### src/rtl/countdown_timer_if.sv
// rtl/countdown_timer_if.sv - command/status bundle between timer controller and display/alarm logic
//
// Signals:
//   cmd_load, load_bcd   load request and {min_tens, min_ones, sec_tens, sec_ones} BCD value
//   cmd_start            start / resume pulse
//   cmd_pause            pause pulse
//   cmd_clear            clear-to-idle pulse
//   time_bcd             current mm:ss count, same digit order as load_bcd
//   state                0 IDLE, 1 RUN, 2 PAUSE, 3 DONE
//   running              high while state is RUN
//   tick_1hz             one-cycle pulse per decrement
//   expired              one-cycle pulse on RUN->DONE
//   alarm                level, high while DONE
// master: the command issuer (drives cmd_*, observes status)
// slave:  the timer controller
interface countdown_timer_if;
    logic        cmd_load;
    logic [15:0] load_bcd;
    logic        cmd_start;
    logic        cmd_pause;
    logic        cmd_clear;
    logic [15:0] time_bcd;
    logic [1:0]  state;
    logic        running;
    logic        tick_1hz;
    logic        expired;
    logic        alarm;

    modport master (
        output cmd_load, load_bcd, cmd_start, cmd_pause, cmd_clear,
        input  time_bcd, state, running, tick_1hz, expired, alarm
    );

    modport slave (
        input  cmd_load, load_bcd, cmd_start, cmd_pause, cmd_clear,
        output time_bcd, state, running, tick_1hz, expired, alarm
    );
endinterface

### src/rtl/countdown_timer_ctrl.sv
// rtl/countdown_timer_ctrl.sv - mm:ss BCD countdown timer with prescaler and start/pause/clear FSM
//
// Parameters:
//   CLK_HZ    board clock frequency (informational)
//   TICK_DIV  clock cycles per one-second count step (>= 2)
// Ports:
//   clk_in    system clock, rising edge
//   reset     asynchronous active-high reset
//   tmr       countdown_timer_if.slave: commands in, time/state/pulses out
module countdown_timer_ctrl #(
    parameter int CLK_HZ   = 50000000,
    parameter int TICK_DIV = 50000000
) (
    input  logic               clk_in,
    input  logic               reset,
    countdown_timer_if.slave   tmr
);
    localparam int PW = (TICK_DIV > 2) ? $clog2(TICK_DIV) : 1;
    localparam logic [PW-1:0] PRE_LAST = PW'(TICK_DIV - 1);

    if (TICK_DIV < 2 || CLK_HZ < 1) begin : g_bad_param
        $error("countdown_timer_ctrl: TICK_DIV must be >= 2 and CLK_HZ positive");
    end

    typedef enum logic [1:0] {
        S_IDLE  = 2'd0,
        S_RUN   = 2'd1,
        S_PAUSE = 2'd2,
        S_DONE  = 2'd3
    } state_t;

    state_t        state_q;
    logic [15:0]   time_q;
    logic [PW-1:0] pre_q;
    logic          running_q;
    logic          tick_q;
    logic          expired_q;
    logic          alarm_q;

    // Clamp each loaded digit into its legal BCD range.
    function automatic logic [15:0] sanitize(input logic [15:0] b);
        logic [3:0] mt, mo, st, so;
        mt = (b[15:12] > 4'd9) ? 4'd9 : b[15:12];
        mo = (b[11:8]  > 4'd9) ? 4'd9 : b[11:8];
        st = (b[7:4]   > 4'd5) ? 4'd5 : b[7:4];
        so = (b[3:0]   > 4'd9) ? 4'd9 : b[3:0];
        return {mt, mo, st, so};
    endfunction

    // One-second decrement with a borrow chain across the mixed 10/6/10/10 radix.
    function automatic logic [15:0] bcd_dec(input logic [15:0] b);
        logic [15:0] r;
        r = b;
        if (b[3:0] != 4'd0) begin
            r[3:0] = b[3:0] - 4'd1;
        end else begin
            r[3:0] = 4'd9;
            if (b[7:4] != 4'd0) begin
                r[7:4] = b[7:4] - 4'd1;
            end else begin
                r[7:4] = 4'd5;
                if (b[11:8] != 4'd0) begin
                    r[11:8] = b[11:8] - 4'd1;
                end else begin
                    r[11:8]  = 4'd9;
                    r[15:12] = b[15:12] - 4'd1;
                end
            end
        end
        return r;
    endfunction

    logic        time_zero;
    logic        do_clear;
    logic        do_load;
    logic        do_start;
    logic        do_pause;
    logic        do_step;
    logic [15:0] dec_val;
    logic        dec_zero;
    logic [15:0] load_val;

    // Only the highest-priority asserted pulse is considered; if that one is
    // not legal in the current state, nothing is accepted and counting goes on.
    always_comb begin
        time_zero = (time_q == 16'h0000);
        do_clear  = tmr.cmd_clear;
        do_load   = !tmr.cmd_clear && tmr.cmd_load;
        do_start  = !tmr.cmd_clear && !tmr.cmd_load && tmr.cmd_start
                    && (state_q != S_RUN) && !time_zero;
        do_pause  = !tmr.cmd_clear && !tmr.cmd_load && !tmr.cmd_start
                    && tmr.cmd_pause && (state_q == S_RUN);
        do_step   = (state_q == S_RUN) && (pre_q == PRE_LAST) && !time_zero
                    && !(do_clear || do_load || do_start || do_pause);
        dec_val   = bcd_dec(time_q);
        dec_zero  = (dec_val == 16'h0000);
        load_val  = sanitize(tmr.load_bcd);
    end

    always_ff @(posedge clk_in or posedge reset) begin
        if (reset) begin
            state_q   <= S_IDLE;
            time_q    <= 16'h0000;
            pre_q     <= '0;
            running_q <= 1'b0;
            tick_q    <= 1'b0;
            expired_q <= 1'b0;
            alarm_q   <= 1'b0;
        end else begin
            tick_q    <= do_step;
            expired_q <= do_step && dec_zero;
            if (do_clear) begin
                time_q    <= 16'h0000;
                state_q   <= S_IDLE;
                pre_q     <= '0;
                running_q <= 1'b0;
                alarm_q   <= 1'b0;
            end else if (do_load) begin
                time_q    <= load_val;
                state_q   <= S_IDLE;
                pre_q     <= '0;
                running_q <= 1'b0;
                alarm_q   <= 1'b0;
            end else if (do_start) begin
                state_q   <= S_RUN;
                running_q <= 1'b1;
                alarm_q   <= 1'b0;
                // Resume from PAUSE keeps the partial second already counted.
                if (state_q != S_PAUSE) begin
                    pre_q <= '0;
                end
            end else if (do_pause) begin
                state_q   <= S_PAUSE;
                running_q <= 1'b0;
            end else if (state_q == S_RUN) begin
                if (pre_q == PRE_LAST) begin
                    pre_q <= '0;
                    if (do_step) begin
                        time_q <= dec_val;
                        if (dec_zero) begin
                            state_q   <= S_DONE;
                            running_q <= 1'b0;
                            alarm_q   <= 1'b1;
                        end
                    end
                end else begin
                    pre_q <= pre_q + 1'b1;
                end
            end
        end
    end

    assign tmr.time_bcd = time_q;
    assign tmr.state    = state_q;
    assign tmr.running  = running_q;
    assign tmr.tick_1hz = tick_q;
    assign tmr.expired  = expired_q;
    assign tmr.alarm    = alarm_q;
endmodule

### src/flat_wrapper.sv
// flat-port wrapper written by rule: the top's interface ports become plain ports
module countdown_timer_ctrl_flat 
#(
    parameter int CLK_HZ   = 50000000,
    parameter int TICK_DIV = 50000000
)
  (clk_in, reset, tmr_cmd_load, tmr_load_bcd, tmr_cmd_start, tmr_cmd_pause, tmr_cmd_clear, tmr_time_bcd, tmr_state, tmr_running, tmr_tick_1hz, tmr_expired, tmr_alarm);
  countdown_timer_if tmr_i ();
  input  logic clk_in;
  input  logic reset;
  input wire logic [$bits(tmr_i.cmd_load)-1:0] tmr_cmd_load;
  input wire logic [$bits(tmr_i.load_bcd)-1:0] tmr_load_bcd;
  input wire logic [$bits(tmr_i.cmd_start)-1:0] tmr_cmd_start;
  input wire logic [$bits(tmr_i.cmd_pause)-1:0] tmr_cmd_pause;
  input wire logic [$bits(tmr_i.cmd_clear)-1:0] tmr_cmd_clear;
  output wire logic [$bits(tmr_i.time_bcd)-1:0] tmr_time_bcd;
  output wire logic [$bits(tmr_i.state)-1:0] tmr_state;
  output wire logic [$bits(tmr_i.running)-1:0] tmr_running;
  output wire logic [$bits(tmr_i.tick_1hz)-1:0] tmr_tick_1hz;
  output wire logic [$bits(tmr_i.expired)-1:0] tmr_expired;
  output wire logic [$bits(tmr_i.alarm)-1:0] tmr_alarm;
  assign tmr_i.cmd_load = tmr_cmd_load;
  assign tmr_i.load_bcd = tmr_load_bcd;
  assign tmr_i.cmd_start = tmr_cmd_start;
  assign tmr_i.cmd_pause = tmr_cmd_pause;
  assign tmr_i.cmd_clear = tmr_cmd_clear;
  assign tmr_time_bcd = tmr_i.time_bcd;
  assign tmr_state = tmr_i.state;
  assign tmr_running = tmr_i.running;
  assign tmr_tick_1hz = tmr_i.tick_1hz;
  assign tmr_expired = tmr_i.expired;
  assign tmr_alarm = tmr_i.alarm;
  countdown_timer_ctrl #(.CLK_HZ(CLK_HZ), .TICK_DIV(TICK_DIV)) u_core (.clk_in(clk_in), .reset(reset), .tmr(tmr_i));
endmodule
### config.mk
export PLATFORM = asap7
export DESIGN_NAME = countdown_timer_ctrl_flat
export DESIGN_NICKNAME = d
export VERILOG_FILES = /design/src/rtl/countdown_timer_if.sv /design/src/rtl/countdown_timer_ctrl.sv /design/src/flat_wrapper.sv
export SDC_FILE = /design/constraint.sdc
export NUM_CORES = 1
export LEC_CHECK = 0
export BUFFER_PORTS_ARGS = -buffer_cell BUFx2_ASAP7_75t_R
export CAP_MARGIN = 20
export CELL_PAD_IN_SITES_DETAIL_PLACEMENT = 0
export CELL_PAD_IN_SITES_GLOBAL_PLACEMENT = 1
export CORE_AREA = 1 1 13.8 11.4
export CORNER = TC
export CTS_BUF_LIST = BUFx4_ASAP7_75t_R BUFx8_ASAP7_75t_R
export CTS_CLUSTER_SIZE = 24
export DETAILED_ROUTE_END_ITERATION = 12
export DIE_AREA = 0 0 14.8 12.4
export PLACE_DENSITY_LB_ADDON = 0.1
export SYNTH_ARGS = -nofsm -noshare
export SYNTH_HDL_FRONTEND = slang
export SYNTH_SLANG_ARGS = --single-unit
export TNS_END_PERCENT = 30
### constraint.sdc
# times in ps, capacitances in fF
create_clock -name clk_in -period 790 [get_ports clk_in]
set_clock_uncertainty 15 [all_clocks]
set_input_delay 237 -clock clk_in [delete_from_list [all_inputs] [get_ports clk_in]]
set_output_delay 237 -clock clk_in [all_outputs]
set_load 2 [all_outputs]
# Yosys cells after proc, flatten, opt, wreduce, memory -nomap -nowiden
# Index checks and enable logic that the tools add are counted.
dict set report classes {
  add_sub_neg 5
  n_mux 48
  eq_ne 8
  order_cmp 4
  n_reduce_logical 40
}
# cell count
set ops {}
lappend ops {{two-way mux 26 bit} 7}
lappend ops {{two-way mux 16 bit} 7}
lappend ops {{zero test 16 bit} 2}
lappend ops {{two-way mux 4 bit} 8}
lappend ops {{nonzero test 4 bit} 7}
lappend ops {{adder 26 x 1 -> 26 bit, second input constant} 1}
lappend ops {{== test 26 bit, second input constant} 1}
lappend ops {{nonzero test 5 bit} 4}
lappend ops {{two-way mux 1 bit} 16}
lappend ops {{two-way mux 2 bit} 8}
lappend ops {{subtractor 4 x 1 -> 4 bit, second input constant} 4}
lappend ops {{greater-than comparator 4 bit, second input constant} 3}
lappend ops {{logical AND 1 bit} 12}
lappend ops {{two-way mux 12 bit} 1}
lappend ops {{AND reduction 5 bit} 2}
lappend ops {{nonzero test 3 bit} 3}
lappend ops {{two-way mux 8 bit} 1}
lappend ops {{!= test 3 x 2 -> 1 bit, second input constant} 2}
lappend ops {{zero test 1 bit} 5}
lappend ops {{greater-than comparator 4 x 3 -> 1 bit, second input constant} 1}
lappend ops {{!= test 4 x 2 -> 1 bit, second input constant} 1}
lappend ops {{!= test 4 x 3 -> 1 bit, second input constant} 1}
lappend ops {{AND reduction 4 bit} 1}
lappend ops {{logical OR 1 bit} 3}
lappend ops {{4 further kinds} 4}
dict set report word_totals {
  out_inout_bits 22
  regBits 48
}

# Depth between registers and ports, before layout
# Gate-level depths: netlist of run 1.
dict set report depth {
  depth_word 16
  depth_mapped 8
  depth_no_buf 6
}

# Worst setup path after synthesis of run 1
# Ideal clock, no wire load.
dict set report synth_timing {
  path_type {input -> register}
  startpoint {input port tmr_cmd_clear}
  endpoint {register u_core.state_q[1] (netlist: u_core.tmr.state[1])}
  path_slack_ps 273.6
  stages 7
  path_buffers 1
  t_required_ps 748.2
  arrival_ps 474.6
  path_cell_list {BUFx3 -> NOR2x2 -> AND3x1 -> OR3x1 -> OR5x1 -> OR4x1 -> AOI21x1}
}
dict set report synth_via {
  elab_chain_len 11
}
# item line_no
set synth_lines {}
lappend synth_lines {{start: declaration} flat_wrapper.sv:15} ;# input wire logic [$bits(tmr_i.cmd_clear)-1:0] tmr_cmd_clear;
lappend synth_lines {{zero test 1 bit} {countdown_timer_ctrl.sv:88, countdown_timer_ctrl.sv:89, countdown_timer_ctrl.sv:91}}
lappend synth_lines {{logical AND 1 bit} {countdown_timer_ctrl.sv:89, countdown_timer_ctrl.sv:91}}
lappend synth_lines {{logical AND 1 bit} countdown_timer_ctrl.sv:89} ;# do_start = !tmr.cmd_clear && !tmr.cmd_load && tmr.cmd_start
lappend synth_lines {{logical AND 1 bit (2 in series)} countdown_timer_ctrl.sv:90} ;# && (state_q != S_RUN) && !time_zero;
lappend synth_lines {{logical OR 1 bit (2 in series)} countdown_timer_ctrl.sv:94} ;# && !(do_clear || do_load || do_start || do_pause);
lappend synth_lines {{zero test 1 bit} countdown_timer_ctrl.sv:94}
lappend synth_lines {{logical AND 1 bit} countdown_timer_ctrl.sv:94}
lappend synth_lines {{nonzero test 5 bit (no line)} --}
lappend synth_lines {{AND reduction 4 bit (no line)} --}
lappend synth_lines {{end signal: assignment} countdown_timer_ctrl.sv:102} ;# state_q <= S_IDLE;
lappend synth_lines {{end signal: assignment} countdown_timer_ctrl.sv:114} ;# state_q <= S_IDLE;
lappend synth_lines {{end signal: assignment} countdown_timer_ctrl.sv:120} ;# state_q <= S_IDLE;
lappend synth_lines {{end: declaration} countdown_timer_ctrl.sv:32} ;# state_t state_q;
# Several ways; a longest one is shown, not always the timed one.
# A chain may end at the register's enable or synchronous reset.

# Final worst setup path of run 1
dict set report layout_timing {
  startpoint {input port tmr_cmd_load}
  endpoint {register u_core.running_q (netlist: u_core.tmr.running)}
}
dict set report layout_via {
  elab_chain_len 11
}
# item line_no
set layout_lines {}
lappend layout_lines {{start: declaration} flat_wrapper.sv:11} ;# input wire logic [$bits(tmr_i.cmd_load)-1:0] tmr_cmd_load;
lappend layout_lines {{zero test 1 bit} {countdown_timer_ctrl.sv:89, countdown_timer_ctrl.sv:91}}
lappend layout_lines {{logical AND 1 bit} {countdown_timer_ctrl.sv:89, countdown_timer_ctrl.sv:91}}
lappend layout_lines {{logical AND 1 bit} countdown_timer_ctrl.sv:89}
lappend layout_lines {{logical AND 1 bit (2 in series)} countdown_timer_ctrl.sv:90}
lappend layout_lines {{logical OR 1 bit (2 in series)} countdown_timer_ctrl.sv:94}
lappend layout_lines {{zero test 1 bit} countdown_timer_ctrl.sv:94}
lappend layout_lines {{logical AND 1 bit} countdown_timer_ctrl.sv:94}
lappend layout_lines {{nonzero test 5 bit (no line)} --}
lappend layout_lines {{AND reduction 4 bit (no line)} --}
lappend layout_lines {{end signal: assignment} countdown_timer_ctrl.sv:105} ;# running_q <= 1'b0;
lappend layout_lines {{end signal: assignment} countdown_timer_ctrl.sv:116} ;# running_q <= 1'b0;
lappend layout_lines {{end signal: assignment} countdown_timer_ctrl.sv:122} ;# running_q <= 1'b0;
lappend layout_lines {{end: declaration} countdown_timer_ctrl.sv:35} ;# logic running_q;
# Several ways; a longest one is shown, not always the timed one.

==> impl_metrics.yaml, run 1 <==
sta:
  fmax_mhz: 1970
  finalSetupViolCount: 0
  finalCritPeriodShare_pct: 64.1
  tightest_slew_ps: 228
  post-route-min-period_ps: 507
  fin_setup_tns_ps: 0
  slew_headroom_pct: 28.8
  whs_ps: 41.0
  drv_slew: 0
  grt_setup_unrepaired: "no"
  layout_setup_ws_ps: 283
  hold_violations: 0
cells_and_area:
  diodes: 0
  area_delta_synth_final_pct: 14.7
  drive_above_1_share_pct: 28.6
  design_area_sq_um: 55.4
  final_nets: 469
power:
  p_leak_nw: 37.3
  power.total_w: 0.000131
  peakVddDrop_mv: 0.772
  powerDensity_nw_per_um2: 2360
clock_network:
  cts_buffers: 5
  cts_root_buf: "BUFx4"
  worstSkewPairLatency_ps: 59
  clock-sinks: 48
  clk_pin_slew_ps: 27
  post_cts.repair.setup_buffers: 0
  cts_resized: 0
  clock_path_buffers: 2
  postCtsHoldBufs: 0
  htree_levels: 2
  cts_tree: "done"
routing:
  drc_errors: 0
  routed_wire_length_per_instance_um: 2.02
  antenna_left: 0
  drt_iter0_markers: 69
  drt_first_pass_iters: 4
  dr_total_vias: 3709
  vias_per_cell: 7.08
  finalWirelength_mm: 1.06
placement:
  place_area_sq_um: 54.5
  preCtsSetupSlack_ps: 221
  io_buffers: 43
  routabilityCongestion: 0.547
  dp_hpwl_um: 805
global_routing:
  grt_pass1_vias: 3310
  track_usage_pct: 7.25
  grt_max_degree: 49
  grt_overflow: 0
  grt_pass1_wl_mm: 1.68
worst_setup_path:
  worstPathCellList: "BUFx2, NOR2x2, AND3x1, OR3x1, OR5x1, OR4x1, AO22x2"
  crit-reg2reg-launch: "u_core.tmr.time_bcd[0]"
  crit_slowest_cell: "OR5x1"
  arrival_ps: 546
  worst-setup-path-type: "in2reg"
  slowest_delay_ps: 64
  cp.required_ps: 829
  r2r_end: "u_core.pre_q[21]"
  crit_path_start_kind: "input port"
  crit_fanout: 16
  rrSetupSlack_ps: 352
  endpoint_kind: "flip-flop"
  reg2regPathDepth: 6
logic_synthesis:
  synthAdderAreaFrac_pct: 0
  netlist-cell-type-count: 38
  synth-xor-area-share_pct: 2.66
  syn_area_sq_um: 48.3
  synth_comb_area_leader: "simple AND/OR/NAND/NOR gates"
  yosys.area_share.simple_pct: 28.0
  avgSynthCellArea_sq_um: 0.132
  postSynthRegisterBits: 48
  synth-compound-area-share_pct: 24.6
  syn_inst: 365
  ys_warn_count: 1
  yosysSeqAreaShare_pct: 37.7
floorplanning:
  core-area_sq_um: 131
  std_cell_rows: 38
  die_w_um: 14.8
  die-area_sq_um: 184
  ios: 44
  fp.dieH_um: 12.4
  start_util_pct: 37.0
hold_path:
  worstHoldStart: "u_core.tmr.alarm"
  holdPathStages: 1
  hold_class: "reg2reg"
  hold_path_end: "u_core.tmr.alarm"
status:
  status: "completed"
flow_run:
  max_cap_violations: 0
flip-flops by register name, indices dropped and copies added (netlist names):
register and cells:
u_core.tmr.running 1, u_core.tmr.state 2, u_core.tmr.expired 1, u_core.tmr.alarm 1, u_core.pre_q 26, u_core.tmr.tick_1hz 1
u_core.tmr.time_bcd 16
synth_stat cells, drive strengths merged:
| cell type | number | area, sq um |
|---|---|---|
| AND5 | 1 | 0.117 |
| AND2 | 14 | 1.22 |
| XNOR2 | 8 | 1.28 |
| OR3 | 23 | 2.01 |
| NOR3 | 3 | 0.481 |
| INV | 49 | 2.14 |
| OA22 | 2 | 0.292 |
| AOI21 | 12 | 1.40 |
| OR5 | 5 | 0.583 |
| AOI22 | 1 | 0.146 |
| NOR2 | 16 | 1.46 |
| AND3 | 23 | 2.01 |
| TIEHI | 1 | 0.0437 |
| DFFASRHQN | 48 | 18.2 |
| NAND3 | 1 | 0.160 |
| OA211 | 7 | 0.816 |
| OAI22 | 10 | 1.46 |
| NAND2 | 20 | 1.81 |
| OA31 | 2 | 0.437 |
| OAI21 | 14 | 1.63 |
| AO31 | 2 | 0.467 |
| BUF | 15 | 1.27 |
| OR4 | 14 | 1.44 |
| AOI221 | 1 | 0.204 |
| OA21 | 22 | 2.25 |
| AO22 | 3 | 0.408 |
| AO21 | 19 | 1.66 |
| AO32 | 6 | 0.700 |
| OR2 | 12 | 1.05 |
| AND4 | 11 | 1.17 |
cells by family (layout without fill, tap and decap cells):
family | count (synthesis) | count (layout)
simple gates | 143 | 143
compound gates | 101 | 101
buf+inv | 64 | 100
flops | 48 | 48
xor+xnor | 8 | 8
other cells | 1 | 48
worst max-delay path: cells and delay by family:
family	cells	cell delay (ps)
AND/OR/NAND/NOR	5	236
AO/OA/AOI/OAI	1	34
buffers and inverters	1	33
metal layers:
layer  share of wire (%)  GRT usage, %  wire length, um  vias to the layer above
M3                    42          12.2              445                      198
M7                     0             0                0                        -
M4                   9.2          2.13               97                       27
M2                    46          19.8              489                     2079
M5                   2.4          1.71               25                        0
M1                     -             -                -                     1405
M6                     0             0                0                        0
report_power, final:
| group | switching, W | internal, W |
|---|---|---|
| registers | 0.00000359 | 0.0000447 |
| logic | 0.0000218 | 0.0000166 |
| clock network | 0.0000232 | 0.0000205 |
metrics by stage:
| step | util (%) | std cells |
|---|---|---|
| after floorplan | - | 412 |
| after global placement | 41.7 | 516 |
| after detailed placement | 41.7 | 516 |
| after CTS | 42.4 | 524 |
| after global routing | 42.4 | 524 |
| final | 42.4 | 524 |
layout make-up:
| type | instances | area (sq um) |
|---|---|---|
| repair buffers | 43 | 3.13 |
| clock inverters | 1 | 0.0729 |
| flip-flops and latches | 48 | 18.2 |
| inverters | 49 | 2.16 |
| fillers | 690 | 75.3 |
| clock buffers | 7 | 0.860 |
| multi-input cells | 252 | 26.7 |
| tie cells | 48 | 2.10 |
| well taps | 76 | 2.22 |
placed cells by master (no fill, tap or decap), drive strengths merged:
cell type / count
OR3: 23
AO31: 2
OA22: 2
TIEHI: 48
AO22: 3
AND2: 14
NOR3: 3
AO21: 19
AND3: 23
NAND3: 1
AO32: 6
NOR2: 16
DFFASRHQN: 48
OA211: 7
OA31: 2
INV: 50
OR5: 5
OR4: 14
BUF: 50
AOI21: 12
AND5: 1
AOI221: 1
OAI21: 14
AND4: 11
AOI22: 1
OR2: 12
NAND2: 20
XNOR2: 8
OA21: 22
OAI22: 10
how the worst max path moves through the flow:
stage                        startpoint             endpoint  depth (start not counted)  slack (ps)
after global routing       tmr_cmd_load   u_core.tmr.running                          7         280
after global placement     tmr_cmd_load  u_core.tmr.state[1]                          7         226
after floorplan           tmr_cmd_clear  u_core.tmr.state[1]                          7         274
final                      tmr_cmd_load   u_core.tmr.running                          7         283
after detailed placement   tmr_cmd_load  u_core.tmr.state[1]                          7         221
after CTS                  tmr_cmd_load   u_core.tmr.running                          7         287
Note: power is estimated with default switching activity, not from simulation.
==> run 2, diff against run 1 <==
- clock period: 790 -> 470 ps (I/O delays scaled with it)
==> run 2 against run 1 <==
Via count rose by 1.9%. Combinational power rose by 81%. Cell count increased by 2.1%. Register-to-register slack lost 270 ps. Sequential share of layout area decreased by 0.54 points. Worst setup slack lost 210 ps. Critical path depth is 1 lower. Clock power up 65%. Cell area up 1.7%. Global-route usage up 0.46 points. Flip-flop and latch count is the same. Critical path type is now reg2reg.
==> impl_metrics.yaml, run 2 (synthesized netlist as in run 1, its figures left out) <==
clock_network:
  cts_resized: 0
  clk_pin_slew_ps: 26
  clock-sinks: 48
  clock_path_buffers: 2
  cts_root_buf: "BUFx4"
  htree_levels: 2
  postCtsHoldBufs: 0
  post_cts.repair.setup_buffers: 0
  cts_tree: "done"
  cts_buffers: 5
  worstSkewPairLatency_ps: 59
worst_setup_path:
  critPathBufInv: 0
  arrival_ps: 420
  slowest_delay_ps: 82
  crit_family: "simple AND/OR/NAND/NOR gates"
  endpoint_kind: "flip-flop"
  cp_common_cell: "AND4x2"
  crit_fanout: 15
  cp.required_ps: 497
  crit_path_start_kind: "flip-flop"
  worstPathCellList: "AND4x2, AND4x2, OR4x2, AO21x1, OR4x1, AND3x1"
  crit_slowest_cell: "DFFASRHQNx1"
  worst-setup-path-type: "reg2reg"
placement:
  dp_cells: 527
  place_area_sq_um: 55.4
  dp_hpwl_um: 848
  io_buffers: 43
  routabilityCongestion: 0.538
global_routing:
  grt_overflow: 0
  grt_max_degree: 49
  track_usage_pct: 7.71
  grt_pass1_wl_mm: 1.78
  grt_pass1_vias: 3495
floorplanning:
  die-area_sq_um: 184
  start_util_pct: 37.0
  fp.dieH_um: 12.4
  std_cell_rows: 38
  core-area_sq_um: 131
  ios: 44
  die_w_um: 14.8
sta:
  tightest_slew_ps: 221
  finalCritPeriodShare_pct: 83.5
  fin_setup_tns_ps: 0
  hold_violations: 0
  post-route-min-period_ps: 392
  drv_slew: 0
  fmax_mhz: 2550
  slew_headroom_pct: 30.8
  grt_setup_unrepaired: "no"
  finalSetupViolCount: 0
flow_run:
  max_cap_violations: 0
cells_and_area:
  design_area_sq_um: 56.3
  largest_register_ff_count: 26
  diodes: 0
  stdcell_count: 535
  final_cell_mix: "INVx1 (48), DFFASRHQNx1 (48), TIEHIx1 (48)"
  top_register: "u_core.pre_q"
  drive_above_1_share_pct: 30.3
  area_delta_synth_final_pct: 16.6
  fillers: 707
  final_nets: 480
routing:
  drc_errors: 0
  vias_per_cell: 7.07
  dr_total_vias: 3780
  drt_iter0_markers: 103
  drt_first_pass_iters: 4
  antenna_left: 0
  finalWirelength_mm: 1.12
  routed_wire_length_per_instance_um: 2.08
power:
  peakVddDrop_mv: 1.51
  p_leak_nw: 38.7
  powerDensity_nw_per_um2: 3940
  power.total_w: 0.000222
status:
  status: "completed"
hold_path:
  hold_class: "reg2reg"
run 2: cell types whose count changed in the layout (fill, tap and decap cells not counted), sizes merged:
cell and delta:
INV -1, BUF +12
run 2: metal layers:
| metal | vias to the layer above | global-route usage [%] | routed length [um] |
|---|---|---|---|
| M1 | 1427 | - | - |
| M2 | 2163 | 20.7 | 528 |
| M3 | 161 | 13.3 | 474 |
| M4 | 29 | 2.22 | 85 |
| M5 | 0 | 1.82 | 27 |
| M6 | 0 | 0 | 0 |
| M7 | - | 0 | 0 |
run 2: area by class of cell:
class,count,area [sq um],area share (%)
Inverter,49,2.16,3.83
Tie cell,48,2.10,3.73
Tap cell,76,2.22,3.93
Timing Repair Buffer,54,4.10,7.27
Multi-Input combinational cell,252,26.7,47.3
Sequential cell,48,18.2,32.3
Clock buffer,8,0.889,1.58
run 2: report_power, final:
part / total (W) / internal [W] / switching (W)
clock network: 0.0000721 / 0.0000339 / 0.0000382
logic: 0.0000698 / 0.0000306 / 0.0000392
registers: 0.0000801 / 0.0000752 / 0.00000492
run 2: worst paths after layout:
path / slack, ps / end / startpoint / cells after the start
min in group asynchronous: 110 / u_core.pre_q[5] / reset / 2
max in group asynchronous: 279 / u_core.tmr.time_bcd[5] / reset / 2
setup reg to reg: 78 / u_core.pre_q[24] / u_core.tmr.time_bcd[4] / 6
hold / removal: 41 / u_core.tmr.alarm / u_core.tmr.alarm / 1
hold reg to reg: 41 / u_core.tmr.alarm / u_core.tmr.alarm / 1
setup / recovery: 78 / u_core.pre_q[24] / u_core.tmr.time_bcd[4] / 6
run 2: stage by stage:
stage          worst slack, ps  hold WS (ps)  util (%)
5_1_grt                   66.7          43.6      43.1
3_5_place_dp              34.2          42.7      42.4
3_3_place_gp              39.7          42.4      42.4
6_report                  77.7          41.1      43.1
2_1_floorplan             49.6          40.2         -
4_1_cts                   81.2          41.8      43.1
==> run 3, diff against run 2 <==
- clock period: 470 -> 360 ps (I/O delays scaled with it)
==> run 3 against run 2 <==
Flip-flop and latch count is the same. Largest cell class unchanged. Global-route usage increased by 0.33 points. Combinational power rose by 50%. Largest power group is now combinational logic. Sequential share of layout area fell by 2.4 points. Critical path depth rose by 1. Total power increased by 29%. Non-clock buffer count grew 49. Die area unchanged. Critical path type unchanged. Cell area up 8.0%.
==> impl_metrics.yaml, run 3 (synthesized netlist as in run 1, its figures left out) <==
routing:
  drt_first_pass_iters: 2
  drt_iter0_markers: 106
  antenna_left: 0
  drc_errors: 0
  vias_per_cell: 6.94
  dr_total_vias: 4045
  finalWirelength_mm: 1.17
  routed_wire_length_per_instance_um: 2.00
worst_setup_path:
  arrival_ps: 392
  worst-setup-path-type: "reg2reg"
  crit-reg2reg-launch: "u_core.pre_q[15]"
  crit_path_start_kind: "flip-flop"
  cp.required_ps: 400
  endpoint_kind: "flip-flop"
  startpoint: "u_core.pre_q[15]"
  crit_fanout: 7
global_routing:
  track_usage_pct: 8.04
  grt_pass1_wl_mm: 1.83
  grt_pass1_vias: 3646
  grt_max_degree: 28
  grt_overflow: 0
clock_network:
  clock-sinks: 48
  worstSkewPairLatency_ps: 60
  postCtsHoldBufs: 0
  htree_levels: 2
  post_cts.repair.setup_buffers: 0
  cts_buffers: 5
  cts_root_buf: "BUFx4"
  clk_pin_slew_ps: 26
  clock_path_buffers: 2
  cts_tree: "done"
floorplanning:
  die_w_um: 14.8
  fp.dieH_um: 12.4
  ios: 44
  start_util_pct: 37.0
  die-area_sq_um: 184
  std_cell_rows: 38
  core-area_sq_um: 131
cells_and_area:
  drive_above_1_share_pct: 37.1
  diodes: 0
  area_delta_synth_final_pct: 25.9
  final_cell_mix: "BUFx3 (53), INVx1 (48), DFFASRHQNx1 (48), TIEHIx1 (48), BUFx2 (43)"
  top_register: "u_core.pre_q"
  final_nets: 529
  design_area_sq_um: 60.8
  final_common_cell: "BUFx3"
  largest_register_ff_count: 26
sta:
  fmax_mhz: 2840
  finalCritPeriodShare_pct: 97.8
  layout_setup_ws_ps: 7.90
  grt_setup_unrepaired: "no"
  finalSetupViolCount: 0
  fin_setup_tns_ps: 0
  tightest_slew_ps: 127
  post-route-min-period_ps: 352
  hold_violations: 0
  drv_slew: 0
  slew_headroom_pct: 60.3
power:
  powerDensity_nw_per_um2: 4730
  peakVddDrop_mv: 1.54
  p_leak_nw: 47.8
placement:
  dp_hpwl_um: 918
  preCtsSetupSlack_ps: -5.61
  place_area_sq_um: 60.1
  routabilityCongestion: 0.564
  io_buffers: 43
status:
  status: "completed"
hold_path:
  worstHoldStart: "u_core.tmr.alarm"
  hold_class: "reg2reg"
flow_run:
  max_cap_violations: 0
run 3: cell types whose count changed in the layout (fill, tap and decap cells not counted):
cell	previous run	this run
BUFx3	11	53
BUFx6f	0	7
AND4x1	8	7
AND4x2	3	4
BUFx4	7	6
BUFx8	1	0
INVx2	1	2
run 3: through the flow:
stage / cells / hold WS, ps / util, % / power, W
floorplan: 412 / 40.2 / - / 0.000179
global placement: 576 / 42.6 / 46.0 / 0.000208
detailed placement: 576 / 42.8 / 46.0 / 0.000208
CTS: 583 / 41.9 / 46.5 / 0.000289
global route: 583 / 43.9 / 46.5 / 0.000299
finish: 583 / 40.9 / 46.5 / 0.000287
run 3: critical path, cell delays in order (launching register included):
cell and delay, ps:
DFFASRHQNx1 69, OR4x1 45, OR3x1 35, OR4x1 52
OR3x1 47, BUFx6f 27, OA211x2 32, AO21x1 23
run 3: cell type report:
cell class	instances	area, sq um
clock buffers	6	0.612
tie cells	48	2.10
well taps	76	2.22
flip-flops and latches	48	18.2
repair buffers	103	8.79
multi-input cells	252	26.7
fillers	706	69.9
clock inverters	1	0.0583
inverters	49	2.16
run 3: per-layer routing:
| layer | track usage [%] | routed length, um | up-vias |
|---|---|---|---|
| M7 | 0 | 0 | - |
| M6 | 0 | 0 | 0 |
| M5 | 2.30 | 30 | 0 |
| M4 | 2.24 | 103 | 29 |
| M3 | 13.4 | 490 | 223 |
| M2 | 21.9 | 540 | 2269 |
| M1 | - | - | 1524 |
run 3: final timing paths:
check,slack [ps],end,depth (start not counted)
worst max-delay path,8,u_core.tmr.time_bcd[4],7
worst min-delay path,41,u_core.tmr.alarm,1
worst max register to register,8,u_core.tmr.time_bcd[4],7
worst min register to register,41,u_core.tmr.alarm,1
max in group asynchronous,194,u_core.tmr.time_bcd[1],3
min in group asynchronous,55,u_core.pre_q[4],2
run 3: power by group:
part	leakage, nW	total [W]	internal [W]	switching [W]
Clock	0.767	0.0000814	0.0000310	0.0000505
Combinational	40.0	0.000105	0.0000481	0.0000566
Sequential	7.01	0.000101	0.0000981	0.00000315
run 3: what timing repair did:
item                                    CTS  global route
endpoints found under the hold margin     0             0
resized for setup                         0             1
endpoints found under the setup margin    0            14
